This run uses the IHP SG13G2 PDK with a modified .lib file. The gates' delay, capacitance and power values were changed, so the results differ from those of the original IHP SG13G2. The other PDK files (.lef, .gds, wire RC) are unchanged.

## src/rtl/exec_sequencer.sv

```systemverilog
// Execute stage of the 8-bit accumulator CPU: operand read, ALU, store, branch/halt.
// Optional retired-instruction counter is built only when RETIRE_CNT_EN is defined.
module exec_sequencer #(
  parameter int DATA_W = 8,
  parameter int ADDR_W = 4
) (
  input  logic              CLK,
  input  logic              RST,
  input  logic              dec_valid,
  output logic              dec_ready,
  input  logic [2:0]        dec_opcode,
  input  logic              dec_i,
  input  logic [ADDR_W-1:0] dec_addr,
  output logic [ADDR_W-1:0] mem_addr,
  output logic [DATA_W-1:0] mem_wdata,
  output logic              mem_write,
  input  logic [DATA_W-1:0] mem_rdata,
  output logic              pc_load,
  output logic [ADDR_W-1:0] pc_value,
  output logic [DATA_W-1:0] ac,
  output logic              e_flag,
  output logic              z_flag,
  output logic              halted,
  output logic              busy,
  output logic [15:0]       retire_cnt
);

  localparam logic [2:0] OP_ADD = 3'b000;
  localparam logic [2:0] OP_SUB = 3'b001;
  localparam logic [2:0] OP_XOR = 3'b010;
  localparam logic [2:0] OP_SHL = 3'b011;
  localparam logic [2:0] OP_LDA = 3'b100;
  localparam logic [2:0] OP_STA = 3'b101;
  localparam logic [2:0] OP_CMA = 3'b110;
  localparam logic [2:0] OP_BUN = 3'b111;

  typedef enum logic [2:0] {S_IDLE, S_RD, S_EX, S_WR, S_BR, S_HALT} state_t;

  state_t              state_reg, state_next;
  logic [2:0]          opcode_reg;
  logic [ADDR_W-1:0]   addr_reg;
  logic [DATA_W-1:0]   ac_reg, ac_next;
  logic                e_reg, e_next;
  logic                accept;
  logic [DATA_W:0]     add_sum, sub_sum, shl_sum;

  assign accept = (state_reg == S_IDLE) && dec_valid;

  // State register plus AC/E and the latched instruction fields.
  always_ff @(posedge CLK) begin
    if (RST) begin
      state_reg  <= S_IDLE;
      ac_reg     <= '0;
      e_reg      <= 1'b0;
      opcode_reg <= '0;
      addr_reg   <= '0;
    end else begin
      state_reg <= state_next;
      ac_reg    <= ac_next;
      e_reg     <= e_next;
      if (accept) begin
        opcode_reg <= dec_opcode;
        addr_reg   <= dec_addr;
      end
    end
  end

  // Next-state logic.
  always_comb begin
    state_next = state_reg;
    case (state_reg)
      S_IDLE: begin
        if (dec_valid) begin
          case (dec_opcode)
            OP_ADD, OP_SUB, OP_XOR, OP_LDA: state_next = S_RD;
            OP_SHL, OP_CMA:                 state_next = S_EX;
            OP_STA:                         state_next = S_WR;
            OP_BUN:                         state_next = dec_i ? S_HALT : S_BR;
            default:                        state_next = S_IDLE;
          endcase
        end
      end
      S_RD:    state_next = S_EX;
      S_EX:    state_next = S_IDLE;
      S_WR:    state_next = S_IDLE;
      S_BR:    state_next = S_IDLE;
      S_HALT:  state_next = S_HALT;
      default: state_next = S_IDLE;
    endcase
  end

  // SUB is AC + ~DR + 1, so the carry out means "no borrow".
  assign add_sum = {1'b0, ac_reg} + {1'b0, mem_rdata};
  assign sub_sum = {1'b0, ac_reg} + {1'b0, ~mem_rdata} + {{DATA_W{1'b0}}, 1'b1};
  assign shl_sum = {1'b0, ac_reg} + {1'b0, ac_reg};

  always_comb begin
    ac_next = ac_reg;
    e_next  = e_reg;
    if (state_reg == S_EX) begin
      case (opcode_reg)
        OP_ADD:  {e_next, ac_next} = add_sum;
        OP_SUB:  {e_next, ac_next} = sub_sum;
        OP_XOR:  ac_next = ac_reg ^ mem_rdata;
        OP_SHL:  {e_next, ac_next} = shl_sum;
        OP_LDA:  ac_next = mem_rdata;
        OP_CMA:  ac_next = ~ac_reg;
        default: ac_next = ac_reg;
      endcase
    end
  end

  // Output logic; strobes are gated by RST so a reset cycle never writes or branches.
  always_comb begin
    dec_ready = 1'b0;
    mem_write = 1'b0;
    pc_load   = 1'b0;
    halted    = 1'b0;
    busy      = 1'b1;
    case (state_reg)
      S_IDLE: begin
        dec_ready = !RST;
        busy      = 1'b0;
      end
      S_WR:   mem_write = !RST;
      S_BR:   pc_load   = !RST;
      S_HALT: begin
        halted = 1'b1;
        busy   = 1'b0;
      end
      default: ;
    endcase
  end

  assign mem_addr  = addr_reg;
  assign mem_wdata = ac_reg;
  assign pc_value  = addr_reg;
  assign ac        = ac_reg;
  assign e_flag    = e_reg;
  assign z_flag    = (ac_reg == '0);

`ifdef RETIRE_CNT_EN
  logic        retire_evt;
  logic [15:0] retire_cnt_reg;

  assign retire_evt = ((state_next == S_IDLE) &&
                       ((state_reg == S_EX) || (state_reg == S_WR) || (state_reg == S_BR))) ||
                      ((state_reg == S_IDLE) && (state_next == S_HALT));

  always_ff @(posedge CLK) begin
    if (RST) begin
      retire_cnt_reg <= '0;
    end else if (retire_evt && (retire_cnt_reg != 16'hFFFF)) begin
      retire_cnt_reg <= retire_cnt_reg + 16'd1;
    end
  end

  assign retire_cnt = retire_cnt_reg;
`else
  assign retire_cnt = 16'h0000;
`endif

endmodule

```

## config.mk

```make
export PLATFORM = ihp-sg13g2
export DESIGN_NAME = exec_sequencer
export DESIGN_NICKNAME = d
export VERILOG_FILES = /design/src/rtl/exec_sequencer.sv
export SDC_FILE = /design/constraint.sdc
export NUM_CORES = 1
export LEC_CHECK = 0
export BUFFER_PORTS_ARGS = -buffer_cell sg13g2_buf_2
export CORE_ASPECT_RATIO = 2
export CORE_MARGIN = 22
export CORE_UTILIZATION = 25
export CTS_CLUSTER_DIAMETER = 100
export DETAILED_ROUTE_END_ITERATION = 8
export LIB_FILES = /design/modified/sg13g2_stdcell_typ_1p20V_25C.lib
export MAX_ROUTING_LAYER = Metal4
export RECOVER_POWER = 50
export SKIP_LAST_GASP = 1
export SYNTH_ARGS = -nofsm -noshare
export SYNTH_HDL_FRONTEND = slang
export SYNTH_SLANG_ARGS = --single-unit
```

## constraint.sdc

```tcl
create_clock -name CLK -period 2.13 [get_ports CLK]
set_input_delay 0.213 -clock CLK [delete_from_list [all_inputs] [get_ports CLK]]
set_output_delay 0.213 -clock CLK [all_outputs]
set_load 0.05 [all_outputs]
```

## ihp-sg13g2_excerpts/config.mk

```make
# Some lines of ihp-sg13g2/config.mk
# The design's config.mk overrides what is set with ?=.
export DONT_USE_CELLS += \
sg13g2_lgcp_1 \
sg13g2_sighold \
sg13g2_slgcp_1 \
sg13g2_dfrbp_2
export IO_PLACER_V ?= Metal2
export IO_PLACER_H ?= Metal3
export CORE_MARGIN ?= 17.5
export PLACE_DENSITY ?= 0.65
export MIN_ROUTING_LAYER    ?= Metal2
export MAX_ROUTING_LAYER    ?= Metal5
```

## ihp-sg13g2_excerpts/tech.lef

```lef
# Some lines of ihp-sg13g2/lef/sg13g2_tech.lef
LAYER Metal1
  TYPE ROUTING ;
  DIRECTION HORIZONTAL ;
  PITCH 0.42 ;
  WIDTH 0.16 ;
END Metal1
LAYER Metal2
  TYPE ROUTING ;
  DIRECTION VERTICAL ;
  PITCH 0.48 ;
  WIDTH 0.20 ;
END Metal2
LAYER Metal3
  TYPE ROUTING ;
  DIRECTION HORIZONTAL ;
  PITCH 0.42 ;
  WIDTH 0.20 ;
END Metal3
LAYER Metal4
  TYPE ROUTING ;
  DIRECTION VERTICAL ;
  PITCH 0.48 ;
  WIDTH 0.20 ;
END Metal4
LAYER Metal5
  TYPE ROUTING ;
  DIRECTION HORIZONTAL ;
  PITCH 0.42 ;
  WIDTH 0.20 ;
END Metal5
# Some lines of ihp-sg13g2/lef/sg13g2_stdcell.lef
SITE CoreSite
  CLASS CORE ;
  SIZE 0.48 BY 3.78 ;
END CoreSite
```

## ihp-sg13g2_excerpts/setRC.tcl

```tcl
# Some lines of ihp-sg13g2/setRC.tcl
# Resistance in kohm and capacitance in pF, per um of wire. Final timing uses extracted values instead.
set_layer_rc -layer Metal2 -resistance 2.53519E-03 -capacitance 1.69121E-04
set_layer_rc -layer Metal3 -resistance 1.54329E-03 -capacitance 1.82832E-04
set_layer_rc -layer Metal4 -resistance 6.31424E-04 -capacitance 1.66454E-04
set_layer_rc -layer Metal5 -resistance 6.84051E-04 -capacitance 8.57431E-05
set_wire_rc -signal -resistance 2.07259E-03 -capacitance 1.73072E-04
set_wire_rc -clock -resistance 2.48603E-03 -capacitance 1.44812E-04
```

## ihp-sg13g2_excerpts/modified/cells.lib

```liberty
/* modified .lib (not the original values) */
/* Excerpt of the modified library that the flow read. It holds, for a selection of cell families,
   the type with the most total area after synthesis of run 1. Some cells of the worst setup path
   after layout of run 1 are included. Some of that path's arcs have their delay table, with only
   the index points near the path's slews and loads. The other tables are samples, cut to their
   first index points. Other cells, attributes and tables are omitted. */
/* /design/modified/sg13g2_stdcell_typ_1p20V_25C.lib (modified) */
library (sg13g2_stdcell_typ_1p20V_25C) {
  delay_model : table_lookup;
  capacitive_load_unit (1,pf);
  leakage_power_unit : "1pW";
  time_unit : "1ns";
  voltage_unit : "1V";
  input_threshold_pct_fall : 50;
  input_threshold_pct_rise : 50;
  nom_voltage : 1.2;
  output_threshold_pct_fall : 50;
  output_threshold_pct_rise : 50;
  slew_lower_threshold_pct_fall : 20;
  slew_lower_threshold_pct_rise : 20;
  slew_upper_threshold_pct_fall : 80;
  slew_upper_threshold_pct_rise : 80;
  power_lut_template (POWER_7x7ds1) {
    variable_1 : input_transition_time;
    variable_2 : total_output_net_capacitance;
  }
  lu_table_template (TIMING_DELAY_7x7ds1) {
    variable_1 : input_net_transition;
    variable_2 : total_output_net_capacitance;
  }
  power_lut_template (passive_POWER_7x1ds1) {
    variable_1 : input_transition_time;
  }
  cell (sg13g2_a21oi_1) {
    area : 9.072;
    cell_leakage_power : 184.308;
    pin (Y) {
      direction : "output";
      function : "!((A1*A2)+B1)";
      max_capacitance : 0.3;
      timing () {
        related_pin : "A2";
        timing_sense : negative_unate;
        timing_type : combinational;
        cell_fall (TIMING_DELAY_7x7ds1) {
          index_1 ("0.0966, 0.174, 0.3294");
          index_2 ("0.001, 0.0234");
          values ( \
            "0.080503, 0.194897", \
            "0.101516, 0.230795", \
            "0.130742, 0.289995" \
          );
        }
      }
    }
    pin (A1) {
      direction : "input";
      capacitance : 0.00394824;
      rise_capacitance : 0.00391156;
      fall_capacitance : 0.00398492;
    }
    pin (A2) {
      direction : "input";
      capacitance : 0.00399483;
      rise_capacitance : 0.00405552;
      fall_capacitance : 0.00393414;
    }
    pin (B1) {
      direction : "input";
      capacitance : 0.00377056;
      rise_capacitance : 0.00386293;
      fall_capacitance : 0.0036782;
    }
  }
  cell (sg13g2_and2_1) {
    area : 9.072;
    cell_leakage_power : 400.445;
    pin (X) {
      direction : "output";
      function : "(A*B)";
      max_capacitance : 0.3;
      timing () {
        related_pin : "A";
        timing_sense : positive_unate;
        timing_type : combinational;
        cell_rise (TIMING_DELAY_7x7ds1) {
          index_1 ("0.0186, 0.0966");
          index_2 ("0.001, 0.0234, 0.039");
          values ( \
            "0.0841978, 0.171554, 0.227057", \
            "0.125079, 0.213671, 0.269077" \
          );
        }
      }
    }
    pin (A) {
      direction : "input";
      capacitance : 0.00294937;
      rise_capacitance : 0.00295147;
      fall_capacitance : 0.00294726;
    }
    pin (B) {
      direction : "input";
      capacitance : 0.0029419;
      rise_capacitance : 0.00300382;
      fall_capacitance : 0.00287998;
    }
  }
  cell (sg13g2_buf_1) {
    area : 7.2576;
    cell_leakage_power : 286.824;
    pin (X) {
      direction : "output";
      function : "A";
      max_capacitance : 0.3;
      timing () {
        related_pin : "A";
        timing_sense : positive_unate;
        timing_type : combinational;
        cell_rise (TIMING_DELAY_7x7ds1) {
          index_1 ("0.174, 0.3294");
          index_2 ("0.001, 0.0234, 0.039");
          values ( \
            "0.140114, 0.230552, 0.289363", \
            "0.179426, 0.27365, 0.332351" \
          );
        }
      }
      internal_power () {
        related_pin : "A";
        rise_power (POWER_7x7ds1) {
          index_1 ("0.0186, 0.0966");
          index_2 ("0.001, 0.0234, 0.039");
          values ( \
            "0.00611443, 0.00655313, 0.00654186", \
            "0.00582406, 0.00618365, 0.00626582" \
          );
        }
      }
    }
    pin (A) {
      direction : "input";
      capacitance : 0.00235393;
      rise_capacitance : 0.00238444;
      fall_capacitance : 0.00232341;
    }
  }
  cell (sg13g2_dfrbpq_1) {
    area : 48.9888;
    cell_leakage_power : 1475.39;
    pin (Q) {
      direction : "output";
      function : "IQ";
      max_capacitance : 0.3;
      timing () {
        related_pin : "CLK";
        timing_sense : non_unate;
        timing_type : rising_edge;
        cell_rise (TIMING_DELAY_7x7ds1) {
          index_1 ("0.0186, 0.0966, 0.174");
          index_2 ("0.0234, 0.039, 0.0648");
          values ( \
            "0.303532, 0.362875, 0.461337", \
            "0.355792, 0.415294, 0.513265", \
            "0.390793, 0.450279, 0.548236" \
          );
        }
      }
    }
    pin (CLK) {
      direction : "input";
      capacitance : 0.00362828;
      rise_capacitance : 0.00388985;
      fall_capacitance : 0.00332312;
      internal_power () {
        rise_power (passive_POWER_7x1ds1) {
          index_1 ("0.0186, 0.0966, 0.174");
          values ( \
            "0.00850604, 0.00820859, 0.00822891" \
          );
        }
      }
    }
    pin (D) {
      direction : "input";
      capacitance : 0.0018597;
      rise_capacitance : 0.00184648;
      fall_capacitance : 0.00187293;
    }
    pin (RESET_B) {
      direction : "input";
      capacitance : 0.00666352;
      rise_capacitance : 0.00667653;
      fall_capacitance : 0.00665268;
    }
    ff (IQ,IQN) {
      clear : "RESET_B'";
      clocked_on : "CLK";
      next_state : "D";
    }
  }
  cell (sg13g2_inv_1) {
    area : 5.4432;
    cell_leakage_power : 181.449;
    pin (Y) {
      direction : "output";
      function : "!(A)";
      max_capacitance : 0.3;
      timing () {
        related_pin : "A";
        timing_sense : negative_unate;
        timing_type : combinational;
        cell_rise (TIMING_DELAY_7x7ds1) {
          index_1 ("0.0186, 0.0966, 0.174");
          index_2 ("0.001, 0.0234, 0.039");
          values ( \
            "0.0203591, 0.0840479, 0.126856", \
            "0.0394351, 0.126105, 0.170619", \
            "0.0489647, 0.15942, 0.209125" \
          );
        }
      }
    }
    pin (A) {
      direction : "input";
      capacitance : 0.00418648;
      rise_capacitance : 0.00426203;
      fall_capacitance : 0.00411094;
    }
  }
  cell (sg13g2_mux2_1) {
    area : 18.144;
    cell_leakage_power : 692.213;
    pin (X) {
      direction : "output";
      function : "(!S*A0)+(S*A1)";
      max_capacitance : 0.3;
      timing () {
        related_pin : "A0";
        timing_sense : positive_unate;
        timing_type : combinational;
        cell_rise (TIMING_DELAY_7x7ds1) {
          index_1 ("0.0186, 0.0966, 0.174");
          index_2 ("0.001, 0.0234");
          values ( \
            "0.0816506, 0.154637", \
            "0.118354, 0.191684", \
            "0.14333, 0.217583" \
          );
        }
      }
    }
    pin (A0) {
      direction : "input";
      capacitance : 0.00280836;
      rise_capacitance : 0.00285124;
      fall_capacitance : 0.00276546;
    }
    pin (A1) {
      direction : "input";
      capacitance : 0.00291346;
      rise_capacitance : 0.00295617;
      fall_capacitance : 0.00287074;
    }
    pin (S) {
      direction : "input";
      capacitance : 0.00510081;
      rise_capacitance : 0.00514756;
      fall_capacitance : 0.00505407;
    }
  }
  cell (sg13g2_nand2_1) {
    area : 7.2576;
    cell_leakage_power : 137.305;
    pin (Y) {
      direction : "output";
      function : "!(A*B)";
      max_capacitance : 0.3;
    }
    pin (A) {
      direction : "input";
      capacitance : 0.00282821;
      rise_capacitance : 0.00286909;
      fall_capacitance : 0.00278734;
    }
    pin (B) {
      direction : "input";
      capacitance : 0.00291856;
      rise_capacitance : 0.00303411;
      fall_capacitance : 0.002803;
    }
  }
  cell (sg13g2_nand3_1) {
    area : 9.072;
    pin (Y) {
      direction : "output";
      function : "!(A*B*C)";
      max_capacitance : 0.3;
      timing () {
        related_pin : "B";
        timing_sense : negative_unate;
        timing_type : combinational;
        cell_rise (TIMING_DELAY_7x7ds1) {
          index_1 ("0.0966, 0.174, 0.3294");
          index_2 ("0.001, 0.0234, 0.039");
          values ( \
            "0.100403, 0.240104, 0.318419", \
            "0.126949, 0.301673, 0.388194", \
            "0.16175, 0.398334, 0.505919" \
          );
        }
      }
    }
    pin (A) {
      direction : "input";
      capacitance : 0.00282217;
      rise_capacitance : 0.00285743;
      fall_capacitance : 0.00278692;
    }
    pin (B) {
      direction : "input";
      capacitance : 0.0029493;
      rise_capacitance : 0.00305261;
      fall_capacitance : 0.00284599;
    }
    pin (C) {
      direction : "input";
      capacitance : 0.00291959;
      rise_capacitance : 0.00303825;
      fall_capacitance : 0.00280093;
    }
  }
  cell (sg13g2_nor2_1) {
    area : 7.2576;
    cell_leakage_power : 113.605;
    pin (Y) {
      direction : "output";
      function : "!(A+B)";
      max_capacitance : 0.3;
    }
    pin (A) {
      direction : "input";
      capacitance : 0.00322312;
      rise_capacitance : 0.00319291;
      fall_capacitance : 0.00325333;
    }
    pin (B) {
      direction : "input";
      capacitance : 0.0030942;
      rise_capacitance : 0.00317234;
      fall_capacitance : 0.00301606;
    }
  }
  cell (sg13g2_nor4_1) {
    area : 10.8864;
    pin (Y) {
      direction : "output";
      function : "!(A+B+C+D)";
      max_capacitance : 0.3;
      timing () {
        related_pin : "D";
        timing_sense : negative_unate;
        timing_type : combinational;
        cell_rise (TIMING_DELAY_7x7ds1) {
          index_1 ("0.0186, 0.0966");
          index_2 ("0.001, 0.0234");
          values ( \
            "0.0684311, 0.327057", \
            "0.0919108, 0.351514" \
          );
        }
      }
    }
    pin (A) {
      direction : "input";
      capacitance : 0.00316595;
      rise_capacitance : 0.00312954;
      fall_capacitance : 0.00320236;
    }
    pin (B) {
      direction : "input";
      capacitance : 0.00318318;
      rise_capacitance : 0.0031735;
      fall_capacitance : 0.00319285;
    }
    pin (C) {
      direction : "input";
      capacitance : 0.00315067;
      rise_capacitance : 0.00316534;
      fall_capacitance : 0.00313599;
    }
    pin (D) {
      direction : "input";
      capacitance : 0.00300255;
      rise_capacitance : 0.00309993;
      fall_capacitance : 0.00290517;
    }
  }
  cell (sg13g2_o21ai_1) {
    area : 9.072;
    cell_leakage_power : 177.296;
    pin (Y) {
      direction : "output";
      function : "!((A1+A2)*B1)";
      max_capacitance : 0.3;
      timing () {
        related_pin : "A2";
        timing_sense : negative_unate;
        timing_type : combinational;
        cell_rise (TIMING_DELAY_7x7ds1) {
          index_1 ("0.0186, 0.0966, 0.174");
          index_2 ("0.001, 0.0234");
          values ( \
            "0.0555596, 0.205546", \
            "0.0835025, 0.239392", \
            "0.103115, 0.272455" \
          );
        }
      }
      internal_power () {
        related_pin : "B1";
        rise_power (POWER_7x7ds1) {
          index_1 ("0.0186, 0.0966, 0.174");
          index_2 ("0.001, 0.0234, 0.039");
          values ( \
            "0.0022785, 0.00296946, 0.0029592", \
            "0.00207216, 0.00265191, 0.00270434", \
            "0.00227165, 0.00245729, 0.00264074" \
          );
        }
      }
    }
    pin (A1) {
      direction : "input";
      capacitance : 0.00343898;
      rise_capacitance : 0.00353346;
      fall_capacitance : 0.0033445;
    }
    pin (A2) {
      direction : "input";
      capacitance : 0.00340741;
      rise_capacitance : 0.00359809;
      fall_capacitance : 0.00321673;
    }
    pin (B1) {
      direction : "input";
      capacitance : 0.00327382;
      rise_capacitance : 0.00336561;
      fall_capacitance : 0.00318203;
    }
  }
  cell (sg13g2_or3_1) {
    area : 12.7008;
    cell_leakage_power : 214.584;
    pin (X) {
      direction : "output";
      function : "(A+B+C)";
      max_capacitance : 0.3;
      timing () {
        related_pin : "A";
        timing_sense : positive_unate;
        timing_type : combinational;
        cell_rise (TIMING_DELAY_7x7ds1) {
          index_1 ("0.0186, 0.0966");
          index_2 ("0.001, 0.0234");
          values ( \
            "0.0781132, 0.159958", \
            "0.127585, 0.209907" \
          );
        }
      }
    }
    pin (A) {
      direction : "input";
      capacitance : 0.00298336;
      rise_capacitance : 0.00299553;
      fall_capacitance : 0.00297121;
    }
    pin (B) {
      direction : "input";
      capacitance : 0.00290677;
      rise_capacitance : 0.00294904;
      fall_capacitance : 0.00286451;
    }
    pin (C) {
      direction : "input";
      capacitance : 0.00276354;
      rise_capacitance : 0.0028743;
      fall_capacitance : 0.0026528;
    }
  }
  cell (sg13g2_tiehi) {
    area : 7.2576;
    cell_leakage_power : 91.1638;
    pin (L_HI) {
      direction : "output";
      function : "1";
    }
  }
  cell (sg13g2_xnor2_1) {
    area : 14.5152;
    cell_leakage_power : 389.534;
    pin (Y) {
      direction : "output";
      function : "!(A^B)";
      max_capacitance : 0.3;
      timing () {
        related_pin : "A";
        timing_sense : non_unate;
        timing_type : combinational;
        cell_rise (TIMING_DELAY_7x7ds1) {
          index_1 ("0.0186, 0.0966, 0.174");
          index_2 ("0.001, 0.0234");
          values ( \
            "0.0761545, 0.260981", \
            "0.114713, 0.306016", \
            "0.138666, 0.344914" \
          );
        }
      }
    }
    pin (A) {
      direction : "input";
      capacitance : 0.00612775;
      rise_capacitance : 0.00616393;
      fall_capacitance : 0.00609157;
    }
    pin (B) {
      direction : "input";
      capacitance : 0.00554626;
      rise_capacitance : 0.00556947;
      fall_capacitance : 0.00552304;
    }
  }
}
```

The following results are with the modified .lib, not the original.
### Word-level counts from Yosys, hierarchy flattened

Index checks and enable logic that the tools add are counted.

| storage, ports and cells | value |
|---|---|
| flip-flop bits (word level) | 19 |
| latch bits | 0 |
| bits in writable memories | 0 |
| ROM bits | 0 |
| input port bits | 19 |
| output and inout port bits | 47 |
| word-level logic and storage cells | 54 |
| memories | 0 |

| operators by class | value |
|---|---|
| $add $sub $neg | 4 |
| multipliers | 0 |
| div/mod/pow operators | 0 |
| $lt $le $gt $ge | 0 |
| eq/ne operators | 18 |
| shifts and indexed selects | 0 |
| mux-type cells | 11 |
| bitwise operators | 3 |
| reduce and logical (&&, ||, !) cells | 13 |

Operators with widths:

| operator | number |
|---|---|
| $pmux 8 s6 | 1 |
| $add 8x8->9 | 3 |
| $eq 3x3->1 const B | 8 |
| $eq 3x2->1 const B | 6 |
| $not 8->8 | 2 |
| $pmux 3 s4 | 1 |
| $add 9x1->9 const B | 1 |
| $eq 3x1->1 const B | 3 |
| $logic_not 3->1 | 3 |
| $pmux 3 s3 | 1 |
| $logic_not 8->1 | 1 |
| $xor 8x8->8 | 1 |
| $mux 1 | 6 |
| $reduce_bool 6->1 | 1 |
| $reduce_and 2->1 | 2 |
| $reduce_or 2->1 | 2 |
| $reduce_or 4->1 | 1 |
| $mux 3 | 1 |
| $pmux 1 s3 | 1 |
| $reduce_bool 3->1 | 1 |
| $ne 2x2->1 const B | 1 |
| $logic_and 1x1->1 | 1 |
| $logic_not 1->1 | 1 |

### Longest topological paths before layout

Gate-level depths: netlist of run 1.

| depth | value |
|---|---|
| depth after elaboration | 5 |
| gate-level depth with buffers | 9 |
| mapped depth without buffers | 7 |

### Worst setup path before layout of run 1

No wires, ideal clock.

| path | value |
|---|---|
| path kind | reg-to-reg |
| start | register ac_reg[1], in the netlist ac[1] |
| end | register ac_reg[6], in the netlist ac[6] |
| library setup time | 0.163 ns |
| arrival | 1.871 ns |
| data required time | 1.967 ns |
| path slack | 0.096 ns |
| cell stages (with the launch flop) | 10 |
| cells stage by stage | dfrbpq_1 > buf_2 > nor2_1 > or3_1 > nand4_1 > buf_2 > nand3_1 > nand4_1 > a21oi_1 > a21o_1 |

| on the way | value |
|---|---|
| longest elaborated chain between the ends | 3 |
| elaborated cells between the ends (all ways) | 5 |

RTL lines:

| item | RTL line | text |
|---|---|---|
| start, declared | 42 | `logic [DATA_W-1:0] ac_reg, ac_next;` |
| start signal, assigned | 59 | `ac_reg <= ac_next;` |
| $add 8x8->9 | 94 | `assign sub_sum = {1'b0, ac_reg} + {1'b0, ~mem_rdata} + {{DATA_W{1'b0}}, 1'b1};` |
| $add 9x1->9 | 94 |  |
| $pmux 8 s6 * | 101 | `case (opcode_reg)` |

Mark *: on every way between the ends. The rest lies on a longest branch, timed or not.
A chain may end at the register's enable or synchronous reset.

### Worst setup path in the final report of run 1

| path | value |
|---|---|
| start | register opcode_reg[2] |
| end | register ac_reg[2], in the netlist ac[2] |

| on the way | value |
|---|---|
| longest elaborated chain between the ends | 3 |
| elaborated cells between the ends (all ways) | 9 |

RTL lines:

| item | RTL line | text |
|---|---|---|
| start, declared | 40 | `logic [2:0] opcode_reg;` |
| start signal, assigned | 62 | `opcode_reg <= dec_opcode;` |
| $eq 3x3->1 (tied with other cells) | 101 |  |
| $reduce_bool 6->1 (no source line) | - |  |
| $reduce_and 2->1 (no source line) | - |  |

Parallel ways exist; a longest one is shown, timed or not.

### Cells and area after synthesis of run 1, for the excerpt's cell types

Cells by type:

| library cell | number | area of all instances (um^2) |
|---|---|---|
| dfrbpq_1 | 19 | 930.8 |
| o21ai_1 | 46 | 417.3 |
| buf_1 | 46 | 333.8 |
| nand2_1 | 38 | 275.8 |
| a21oi_1 | 24 | 217.7 |
| nor2_1 | 27 | 196.0 |
| mux2_1 | 10 | 181.4 |
| nand3_1 | 19 | 172.4 |
| and2_1 | 15 | 136.1 |
| inv_1 | 21 | 114.3 |
| nor4_1 | 10 | 108.9 |
| or3_1 | 5 | 63.5 |
| xnor2_1 | 4 | 58.1 |
| tiehi | 1 | 7.3 |
| other types (17) | 80 | 903.3 |
| all cells | 365 | 4,116.6 |

### Worst setup path after layout of run 1, arc by arc

Extracted parasitics: loads include the wires, and delays are computed at the effective capacitance, not at the whole load.

| launch | value |
|---|---|
| path kind | reg-to-reg |
| clock arrival at the launching flip-flop | 0.2096 ns |

Arcs:

| library cell | arc | edges | input wire delay (ns) | input transition (ns) | load capacitance (pF) | arc delay (ns) |
|---|---|---|---|---|---|---|
| dfrbpq_1 | CLK to Q | rise to rise | 0.0000 | 0.0434 | 0.0310 | 0.3490 |
| buf_1 | A to X | rise to rise | 0.0001 | 0.1799 | 0.0333 | 0.2691 |
| buf_1 | A to X | rise to rise | 0.0007 | 0.1915 | 0.0264 | 0.2466 |
| nor3_1 | A to Y | rise to fall | 0.0002 | 0.1545 | 0.0039 | 0.0800 |
| o21ai_1 | A2 to Y | fall to rise | 0.0000 | 0.0510 | 0.0051 | 0.0950 |
| nand4_1 | D to Y | rise to fall | 0.0000 | 0.0837 | 0.0090 | 0.2968 |
| nand3_1 | B to Y | fall to rise | 0.0001 | 0.2818 | 0.0049 | 0.1892 |
| a21oi_1 | A2 to Y | rise to fall | 0.0000 | 0.1456 | 0.0037 | 0.1085 |
| nor4_1 | D to Y | fall to rise | 0.0000 | 0.0657 | 0.0038 | 0.1152 |

| at the end point | value |
|---|---|
| arrival | 1.9603 ns |
| data required time | 2.1392 ns |
| path slack | 0.1789 ns |

The following results are with the modified .lib, not the original.
==> impl_metrics.yaml, run 1 <==
power:
  seq_power_share_pct: 34.1
  leakage_nw: 1150
  p_per_area_nw_per_um2: 257
  switching_share_pct: 39.1
  combPwrFrac_pct: 39.1
  vdd_ir_drop_max_mv: 2.22
  p_clk_share_pct: 26.7
  total_power_mw: 1.23
  internal_power_uw: 749
  p_sw_uw: 481
floorplan:
  start_util_pct: 25.7
  io_pins: 66
  dieArea_um2: 30400
  rows: 47
  die_w_um: 135
  core-area_um2: 16000
  chipHeight_um: 225
  tap_cells: 0
logic_synthesis:
  synth_common_cells: "46 x buf_1, 46 x o21ai_1, 38 x nand2_1, 27 x nor2_1, 24 x a21oi_1"
  yosysTopAreaCell: "dfrbpq_1"
  syn_area_per_cell_um2: 11.3
  synth.top_cell.area_share_pct: 22.6
  yosysUniqueCellTypes: 31
  synth-seq-cells: 19
  synth_cells: 365
  yosys-top-cells-area: "dfrbpq_1 23%, o21ai_1 10%, buf_1 8.1%"
  yosys_warnings: 1
  synth_seq_area_share_pct: 22.6
  synth_flop_cell: "dfrbpq_1"
  netlist_area_um2: 4120
detailed_routing:
  wire_per_inst_um: 26.9
  via_per_inst: 6.24
  routed_wl_um: 11900
  route.detailed.drc: 0
  dr.pass1.iters: 4
  antenna_left: 0
  dr_total_vias: 2751
  drt_iter0_drc: 230
sta:
  fmax_ghz: 0.513
  tightest_slew_ps: 581
  finalMaxSlewViolations: 0
  finalCritPeriodShare_pct: 91.6
  maxSlewHeadroom_pct: 76.8
  finalClockSkew_ps: 4.30
  setup_tns_ps: 0
  setup_viol: 0
  fin_crit_ps: 1950
  drv_fanout: 0
  rsz0062_at_grt: "false"
  hold_viol: 0
global_route:
  grt_pass1_wl_um: 17600
  grt_max_degree: 9
  grt_pass1_vias: 2498
  antenna_found_initial: 0
  groute.usage.overall_pct: 7.46
  overflow: 0
clock_network:
  insertion_delay_ps: 210
  cts_tree: "done"
  cts_setup_buffers: 0
  ctsRootBufferMaster: "buf_8"
  clock_sinks: 19
  h-tree-depth: 2
  cts_buffer_depth: 2
  numCtsBuffers: 5
  clkSlewWorstSetupHoldPaths_ps: 40
critical_path:
  reg2reg_slack_ps: 180
  path_class: "flop to flop"
  worstPathArrival_ps: 1960
  worstPathMaxFanout: 8
  cp-end-kind: "flop"
  start_kind: "flop"
  crit_required_ps: 2140
run_status:
  status: "finished clean"
job:
  cap_violations: 0
finish:
  diodes: 0
  drive_gt1_share_pct: 9.07
  syn_to_final_growth_pct: 16.3
  largest_register_ffs: 8
  fin_nets: 461
min_path:
  hold_class: "input port to flop"
placement:
  dp.final_hpwl_um: 10000
  gp_congestion: 0.676
  io_buffers: 49
worst paths after layout:
kind                            depth (start not counted)      endpoint          start
worst max-delay path                                    8         ac[2]  opcode_reg[2]
worst min-delay path                                    2         ac[3]            RST
worst max register to register                          8         ac[2]  opcode_reg[2]
worst min register to register                          1  state_reg[1]   state_reg[2]
per-stage QoR:
stage	hold slack, ps	util (%)	instances	setup slack, ps	cell area, µm²
2_1_floorplan	361	-	398	96.1	4360
6_report	228	29.9	441	179	4790
5_1_grt	232	29.9	441	6.64	4790
3_5_place_dp	395	29.3	435	155	4690
4_1_cts	223	30.1	441	166	4830
3_3_place_gp	394	29.3	435	219	4690
metal layers:
metal	track usage [%]	up-vias	share of wire, %	wire length [µm]
Metal1	-	1376	-	-
Metal2	15.9	1209	54	6440
Metal3	6.40	166	36	4250
Metal4	0.383	0	9.9	1170
Metal5	-	-	0	0
area by class of cell:
| cell class | instances | area, µm² |
|---|---|---|
| repair buffers | 91 | 720 |
| multi-input cells | 269 | 2640 |
| tie cells | 35 | 254 |
| fillers | 1147 | 11200 |
| flip-flops and latches | 19 | 931 |
| clock buffers | 6 | 132 |
| inverters | 21 | 114 |
what timing repair did:
action                     4_1_cts  5_1_grt
hold buffers                     0        0
gates resized for setup          0        1
setup endpoints to repair        0        1
power groups by stage:
stage,logic [mW],clock network (mW),registers (mW)
final,0.482,0.329,0.420
after detailed placement,0.485,0,0.425
after global placement,0.481,0,0.424
after CTS,0.486,0.335,0.421
after global routing,0.524,0.350,0.424
after floorplan,0.340,0,0.444
kinds of logic (layout without fill, tap and decap cells):
group                     count (synthesis)  after routing  share of synthesized area [%]
AOI/OAI and AO/OA                        90             90                           21.5
muxes                                    11             11                           5.33
other                                     2             35                          0.353
and+or+nand+nor                         160            160                           34.4
DFF                                      19             19                           22.6
xor gates and xnor gates                  8              8                           2.82
buffers and inverters                    75            118                           13.0
worst max-delay path: stages, from the launching register on:
cell and delay, ps:
dfrbpq_1 350, buf_1 270, buf_1 250, nor3_1 80, o21ai_1 90, nand4_1 300, nand3_1 190, a21oi_1 110
nor4_1 120
placed cells by master (no fill, tap or decap), types with 19 or more instances in the layout:
master and n:
a21oi_1 24, buf_1 58, buf_2 33, dfrbpq_1 19, inv_1 21, nand2_1 38
nand3_1 19, nor2_1 27, o21ai_1 46, tiehi 19
Power figures use the tool's default switching activity.
==> run 2, diff against run 1 <==
- PLACE_DENSITY: default -> 0.49
The following results are with the modified .lib, not the original.
==> impl_metrics.yaml, run 2 (synthesis gave the netlist of run 1 again) <==
run_status:
  status: "finished clean"
critical_path:
  max_stage_delay_ps: 350
  crit_buf_inv: 2
  path_class: "flop to flop"
  start_kind: "flop"
  path_delay_family: "simple AND/OR/NAND/NOR gates"
  worstPathMaxFanout: 8
  worstRegToRegCells: 8
  cp-end-kind: "flop"
  worstReg2RegEnd: "ac[6]"
  slowest_stage: "dfrbpq_1"
  reg2reg_slack_ps: 190
  worstPathCellList: "buf_1, nand3_1, nand4_1, buf_2, nand3_1, nand4_1, a21oi_1, a21o_1"
  worstPathArrival_ps: 1980
  r2r_start: "ac[2]"
  crit_required_ps: 2180
power:
  total_power_mw: 1.23
  internal_power_uw: 752
  switching_share_pct: 38.7
  combPwrFrac_pct: 39.8
  seq_power_share_pct: 33.9
  p_per_area_nw_per_um2: 255
  p_clk_share_pct: 26.3
  p_sw_uw: 475
  vdd_ir_drop_max_mv: 2.46
  leakage_nw: 1150
global_route:
  antenna_found_initial: 0
  overflow: 0
  use_metal2_pct: 15.9
  top_usage_layer: "Metal2"
  grt_pass1_vias: 2522
  groute.usage.overall_pct: 7.49
  use_metal3_pct: 6.70
  grt_max_degree: 9
  use_metal4_pct: 0.0918
  grt_pass1_wl_um: 17800
clock_network:
  clock_sinks: 19
  ctsRootBufferMaster: "buf_8"
  insertion_delay_ps: 200
  h-tree-depth: 2
  cts_buffer_depth: 2
  cts_setup_buffers: 0
  clkSlewWorstSetupHoldPaths_ps: 40
  numCtsBuffers: 5
  cts_tree: "done"
detailed_routing:
  via_per_inst: 6.05
  wire_per_inst_um: 26.5
  dr.pass1.iters: 4
  drt_iter0_drc: 181
  dr_total_vias: 2687
  antenna_left: 0
  routed_wl_um: 11800
  route.detailed.drc: 0
sta:
  finalClockSkew_ps: 2.22
  hold_viol: 0
  finalMaxSlewViolations: 0
  setup_tns_ps: 0
  drv_fanout: 0
  rsz0062_at_grt: "false"
  finalCritPeriodShare_pct: 90.9
  setup_viol: 0
  fin_crit_ps: 1940
  fmax_ghz: 0.516
  tightest_slew_ps: 428
  maxSlewHeadroom_pct: 82.9
floorplan:
  chipHeight_um: 225
  core-area_um2: 16000
  die_w_um: 135
  start_util_pct: 25.7
  dieArea_um2: 30400
  tap_cells: 0
  rows: 47
  io_pins: 66
finish:
  largest_register_ffs: 8
  fin_util_pct: 30.0
  stdcell_area_um2: 4810
  drive_gt1_share_pct: 8.56
  final_common_cell: "buf_1"
  fin_nets: 464
  mostFrequentLayoutCells: "64 x buf_1, 46 x o21ai_1, 37 x nand2_1"
  syn_to_final_growth_pct: 16.8
  fill_cells: 1156
  diodes: 0
placement:
  io_buffers: 49
  gp_congestion: 0.670
  dp.final_hpwl_um: 10100
  placed_area_um2: 4710
min_path:
  holdPathEnd: "state_reg[1]"
  whs_path_depth: 3
  min_from: "dec_valid"
  hold_class: "input port to flop"
job:
  cap_violations: 0
==> run 2: changes by cell type in the layout (fill, tap and decap cells not counted), sizes merged <==
cell and change:
buf +3
==> run 2: layout make-up <==
type	count	area, µm²	share of cell area [%]
inverters	21	114	2.38
multi-input cells	269	2640	54.9
tie cells	35	254	5.28
repair buffers	94	737	15.3
clock buffers	6	132	2.75
flip-flops and latches	19	931	19.4
==> run 2: what timing repair did <==
action / in CTS / in global routing
resized for setup: 0 / 2
hold buffers: 0 / 0
endpoints found under the setup margin: 0 / 1
==> run 2: worst min-delay path: cells and delay by family <==
family	cells	cell delay, ps
buf+inv	1	100
simple gates	1	40
compound gates	1	80
==> run 2: stage by stage <==
stage	hold slack [ps]	std cells	setup slack, ps
5_1_grt	283	444	6.96
6_report	276	444	193
4_1_cts	263	444	160
3_5_place_dp	403	438	175
2_1_floorplan	361	398	96.1
3_3_place_gp	403	438	207
==> run 2: worst max path at each step <==
| stage | from | endpoint | depth (start not counted) | slack (ps) |
|---|---|---|---|---|
| finish | ac[2] | ac[6] | 8 | 190 |
| global route | ac[2] | ac[7] | 8 | 7 |
| CTS | opcode_reg[2] | ac[7] | 8 | 160 |
| detailed placement | opcode_reg[2] | ac[7] | 8 | 180 |
| global placement | ac[2] | ac[6] | 8 | 210 |
| floorplan | ac[1] | ac[6] | 9 | 100 |
==> run 2: metal layers <==
metal	share of wire [%]	up-vias	routed length [µm]
Metal1	-	1372	-
Metal2	57	1217	6690
Metal3	37	98	4400
Metal4	5.8	0	686
Metal5	0	-	0
==> run 2: power groups by stage <==
stage	registers [mW]	clock network (mW)	logic, mW
after floorplan	0.444	0	0.340
after global placement	0.422	0	0.493
after detailed placement	0.422	0	0.494
after CTS	0.417	0.333	0.495
after global routing	0.420	0.351	0.533
final	0.417	0.323	0.489
